File: config.mk
export PLATFORM = asap7
export DESIGN_NAME = alu_operand_loader
export DESIGN_NICKNAME = d
export VERILOG_FILES = /design/src/rtl/alu_operand_loader.sv
export SDC_FILE = /design/constraint.sdc
export NUM_CORES = 1
export LEC_CHECK = 0
export BUFFER_PORTS_ARGS = -buffer_cell BUFx2_ASAP7_75t_R
export CAP_MARGIN = 15
export CORE_MARGIN = 0.75
export CORE_UTILIZATION = 40
export CORNER = BC
export CTS_CLUSTER_SIZE = 25
export DETAILED_ROUTE_END_ITERATION = 6
export PLACE_DENSITY = 0.66
export SLEW_MARGIN = 20
export SYNTH_ARGS = -nofsm -noshare
export SYNTH_HDL_FRONTEND = slang
export SYNTH_SLANG_ARGS = --single-unit
File: constraint.sdc
# times in ps, capacitances in fF
create_clock -name CLK -period 125 [get_ports CLK]
set_input_delay 31.25 -clock CLK [delete_from_list [all_inputs] [get_ports CLK]]
set_output_delay 31.25 -clock CLK [all_outputs]
set_load 2 [all_outputs]
File: src/rtl/alu_operand_loader.sv
// Button-driven operand loader feeding OP1, OP2 and OPCODE to a combinational ALU.
// Define ALU_LOADER_DEBOUNCE_EN to build the debounce counter; otherwise the synchronised button is used as-is.
module alu_operand_loader #(
  parameter int opcodeBus      = 6,
  parameter int dataBus        = 8,
  parameter int debounceCycles = 500000
) (
  input  logic                 CLK,
  input  logic                 RST,
  input  logic [dataBus-1:0]   SW,
  input  logic                 BTN,
  output logic [dataBus-1:0]   OP1,
  output logic [dataBus-1:0]   OP2,
  output logic [opcodeBus-1:0] OPCODE,
  output logic                 VALID,
  output logic [1:0]           STATE
);

  // state | meaning
  // S_OP1 | waiting for the press that captures operand 1
  // S_OP2 | waiting for the press that captures operand 2
  // S_OPC | waiting for the press that captures the opcode
  // S_RUN | complete set held for the ALU, VALID high
  typedef enum logic [1:0] {
    S_OP1 = 2'b00,
    S_OP2 = 2'b01,
    S_OPC = 2'b10,
    S_RUN = 2'b11
  } state_t;

  if (opcodeBus > dataBus) begin : g_bad_opcode_width
    $error("alu_operand_loader: opcodeBus must not exceed dataBus");
  end
  if (debounceCycles < 1) begin : g_bad_debounce
    $error("alu_operand_loader: debounceCycles must be at least 1");
  end

  logic   s1;
  logic   s2;
  logic   filt;
  logic   filt_d;
  logic   press;
  state_t state;

  // BTN is fully asynchronous, so it gets a plain two-flop synchroniser.
  always_ff @(posedge CLK) begin
    if (RST) begin
      s1 <= 1'b0;
      s2 <= 1'b0;
    end else begin
      s1 <= BTN;
      s2 <= s1;
    end
  end

`ifdef ALU_LOADER_DEBOUNCE_EN
  localparam int CNT_W = $clog2(debounceCycles + 1);
  localparam logic [CNT_W-1:0] CNT_LAST = CNT_W'(debounceCycles - 1);

  logic [CNT_W-1:0] cnt;

  // Any sample agreeing with the filtered level restarts the stability window.
  always_ff @(posedge CLK) begin
    if (RST) begin
      cnt  <= '0;
      filt <= 1'b0;
    end else if (s2 == filt) begin
      cnt <= '0;
    end else if (cnt == CNT_LAST) begin
      filt <= s2;
      cnt  <= '0;
    end else begin
      cnt <= cnt + 1'b1;
    end
  end
`else
  assign filt = s2;
`endif

  always_ff @(posedge CLK) begin
    if (RST) begin
      filt_d <= 1'b0;
    end else begin
      filt_d <= filt;
    end
  end

  assign press = filt & ~filt_d;

  always_ff @(posedge CLK) begin
    if (RST) begin
      state  <= S_OP1;
      OP1    <= '0;
      OP2    <= '0;
      OPCODE <= '0;
      VALID  <= 1'b0;
    end else if (press) begin
      case (state)
        S_OP1: begin
          OP1   <= SW;
          state <= S_OP2;
        end
        S_OP2: begin
          OP2   <= SW;
          state <= S_OPC;
        end
        S_OPC: begin
          OPCODE <= SW[opcodeBus-1:0];
          VALID  <= 1'b1;
          state  <= S_RUN;
        end
        S_RUN: begin
          // Old operands stay visible until overwritten by the next sequence.
          VALID <= 1'b0;
          state <= S_OP1;
        end
        default: state <= S_OP1;
      endcase
    end
  end

  assign STATE = state;

endmodule

==> results by stage <==
Clocking:
- The maximum clock insertion buffer count is 2.
- The root buffer cell chosen for the clock tree is BUFx2.
- Clock latency on the worst-skew pair, taken at its later pin, is 38 ps.
- CTS built an H-tree with a depth of 1.
- The clock sink total is 28.
- The clock edge transition at the registers on the reported setup and hold paths is 36 ps.
- In this run, CTS created clock tree buffers numbering 3.
- TritonCTS built the clock tree.

Yosys:
- The synthesized design spends more area on one cell type than any other, namely DFFHQNx1.
- For this run, the number of Yosys warnings is 1.
- The post-synthesis net count is 148.
- The mean cell area of the mapped netlist is 0.1352 um^2.
- Synthesis produced 137 cells.
- The unique cell type count in the Yosys netlist is 21.
- Summing every instance area after synthesis gives 18.52 um^2.
- The sequential cell area fraction in the yosys report is 0.4409.
- Ranked by total cell area, the synthesized netlist is headed by DFFHQNx1, OA211x2, OR5x1.
- The fraction of post-synthesis cell area in the top cell type by area is 0.4409.
- The flop and latch count out of synthesis is 28.

Critical path:
- The kind of cell adding the most delay to the critical path is flip-flops.
- The launching point of the worst reg2reg path is STATE[0]$_SDFFE_PP0P_.
- The slowest cell on the critical path is DFFHQNx2.
- At the worst endpoint, the arrival time is 123 ps.
- The signal on the critical path passes through INVx5, BUFx6f, BUFx6f.
- The endpoint of the most critical register-to-register path is OPCODE[0]$_SDFFE_PP0P_.
- STA classifies the critical path startpoint as a flip-flop.
- The launch point of the worst path is STATE[0]$_SDFFE_PP0P_.
- The cell repeated most along the worst path is BUFx6f.
- STA classifies the critical path endpoint as a primary output.
- The critical path is of the reg -> out type.
- Across all register-to-register paths, the minimum setup slack is -24 ps.
- The number of cells traversed by the worst register-to-register path is 4.
- The peak per-stage delay on the critical path is 54 ps.
- The largest fanout on the critical path is 2.
- The required time at the worst-slack endpoint is 94 ps.
- Together, buffers and inverters on the worst path number 3.

Timing:
- The final cycle utilization of the critical path is 1.232.
- The final critical path time including I/O delays and setup is 154.0 ps.
- Setup violations remaining at the end of the flow were counted as 50.
- Static timing analysis puts the maximum clock frequency at 6493 MHz.
- On the final layout, the worst clock skew is 3.629 ps.
- Once routing completed, OpenROAD measured the worst setup slack at -29.02 ps.
- Measured against its own limit, the worst slew margin works out to 0.8781.
- For the pin with the worst max-slew slack, the measured transition is 39.00 ps.
- The final number of max-transition violations is 0.
- The final hold violation count came to 0.
- Setup repair after global routing could not meet its margin everywhere.

Floorplanning:
- The total number of placement rows is 24.
- The die is 8.303 um tall.
- The initial core utilization is 0.4233.
- The core box area is 43.74 um^2.
- The width of the die is 8.303 um.
- The I/O pin count is 36.
- The overall die area is 68.94 um^2.

Hold path:
- The min-delay analysis places its worst path in the category in -> reg.
- The worst hold path terminates at s1$_SDFF_PP0_.
- The cell depth of the worst hold path is 3.
- In this run the most critical hold path is launched from BTN.

Drt:
- The routed design has 372 um of wire.
- After detailed routing, the number of remaining DRC violations is 0.
- The routed wire length per instance is 1.488 um.
- For this run, the detailed router's first-pass iteration total came to 2.
- The number of violations reported at the end of detailed-routing iteration 0 is 33.
- Once detail routing completed, the nets flagged for antenna violations numbered 0.
- In the routed layout, each cell is associated on average with a via count of 6.180.
- The final route contains 1545 vias.

Placement:
- The detailed-placement wirelength estimate is 267.7 um.
- During placement, the flow inserted port buffers numbering 35.
- Routability-driven placement finished with a final weighted congestion of 0.4859.
- The post-detailed-placement cell area is 22.51 um^2.

Power and ir drop:
- The worst IR drop on VDD is 4.920 mV.
- For this design the ratio of total power to cell area is 23340 mW/mm^2.
- In this run the static leakage power is 18.50 nW.
- The design draws 0.6015 mW.

Job:
- Across the run, the number of max-cap violations was 0.

Outcome:
- The final reports fail on negative setup slack.
- The flow ran to the end, but the final reports show violations.

Global routing:
- The pin count of the biggest net entering global routing is 18.
- The remaining global-route overflow is 0.
- The first global-routing pass estimated 597 um of wire.
- The number of global-route vias before repair came to 1406.
- The global routing usage summed across all routing layers is 0.06857.

Final layout:
- The area growth from synthesis to layout is 39.21%.
- The post-route core utilization is 0.5893.
- The library cells used most frequently in the layout, excluding fill and tap cells, are BUFx3, INVx1, DFFHQNx1.
- The number of nets in the final layout is 214.
- The most frequent standard cell in the layout excluding fill and tap cells is BUFx3.
- The final instance area is 25.78 um^2.
- In the final layout, the share of cells above drive strength 1 is 0.5099.
- The diode insertion count for antenna repair is 0.
==> cells in the mapped netlist (all sizes together) <==
| cell | count |
|---|---|
| NOR2 | 4 |
| AND2 | 1 |
| AND5 | 9 |
| OR5 | 14 |
| INV | 36 |
| AND4 | 2 |
| AO21 | 2 |
| AO22 | 1 |
| OR4 | 1 |
| OA211 | 14 |
| AOI211 | 8 |
| DFFHQN | 28 |
| BUF | 14 |
| AND3 | 1 |
| OR3 | 2 |
==> through the flow <==
stage / setup slack [ps] / setup TNS, ps / hold slack, ps / std cells
global placement: -16.05 / -309.6 / 33.87 / 221
CTS: -28.39 / -741.8 / 0.5010 / 241
finish: -29.02 / -761.7 / 12.49 / 250
detailed placement: -16.90 / -325.7 / 34.18 / 221
floorplan: -14.30 / -247.3 / 32.84 / 137
global route: -34.22 / -1001 / 9.501 / 250
==> cell type report <==
| class | instances | area (um^2) |
|---|---|---|
| fill | 222 | 17.96 |
| tap | 48 | 1.400 |
| sequential | 28 | 8.179 |
| multi-input combinational | 59 | 7.086 |
| timing repair buffer | 75 | 7.071 |
| inverter | 36 | 1.706 |
| clock buffer | 4 | 0.3353 |
==> per-layer routing <==
layer	up-vias	GRT usage	wire length, um	part of all wire
M1	616	-	-	-
M2	784	0.1409	137	0.37
M3	116	0.1394	180	0.48
M4	29	0.02318	35	0.094
M5	0	0.02954	18	0.048
M6	0	0	0	0
M7	-	0	0	0
==> worst max path at each step <==
stage                                        end  depth (start not counted)
after global placement    OPCODE[5]$_SDFFE_PP0P_                          3
after CTS                               STATE[0]                          3
after detailed placement  OPCODE[5]$_SDFFE_PP0P_                          3
after global routing                    STATE[0]                          3
after floorplan              OP2[1]$_SDFFE_PP0P_                          5
final                                   STATE[0]                          3
==> cells by family (layout without fill, tap and decap cells) <==
group | after synthesis | after routing | synth area share
AND/OR/NAND/NOR | 34 | 34 | 0.2016
buffers and inverters | 50 | 115 | 0.1764
AO/OA/AOI/OAI | 25 | 25 | 0.1811
flip-flops | 28 | 28 | 0.4409
==> registers in the layout, indices dropped and copies added, names as in the netlist <==
signal,cells
s1,1
OP2,8
VALID,1
OP1,8
filt_d,1
filt,1
STATE,2
OPCODE,6
==> repair_timing <==
item                                    4_1_cts  5_1_grt
gates resized for setup                      34        0
hold buffers                                  0        1
setup buffers                                16        8
endpoints found under the setup margin       50       50
gates cloned                                  0        0
endpoints found under the hold margin         0        1
pin swaps                                     5        0
==> worst register-to-register path: cells and delay by family (launching register included) <==
| kind | cells | stage delay [ps] |
|---|---|---|
| flops | 1 | 53 |
| compound gates | 1 | 24 |
| simple gates | 1 | 32 |
| buf+inv | 2 | 33 |
==> power breakdown <==
group          total (mW)  internal [mW]  leakage [nW]  switching (mW)
clock               0.156         0.0523         0.217           0.103
sequential          0.354          0.348          4.64         0.00601
combinational      0.0920         0.0486          13.6          0.0433
total               0.602          0.449          18.5           0.153
No activity file was read; power rests on OpenSTA's default activity.
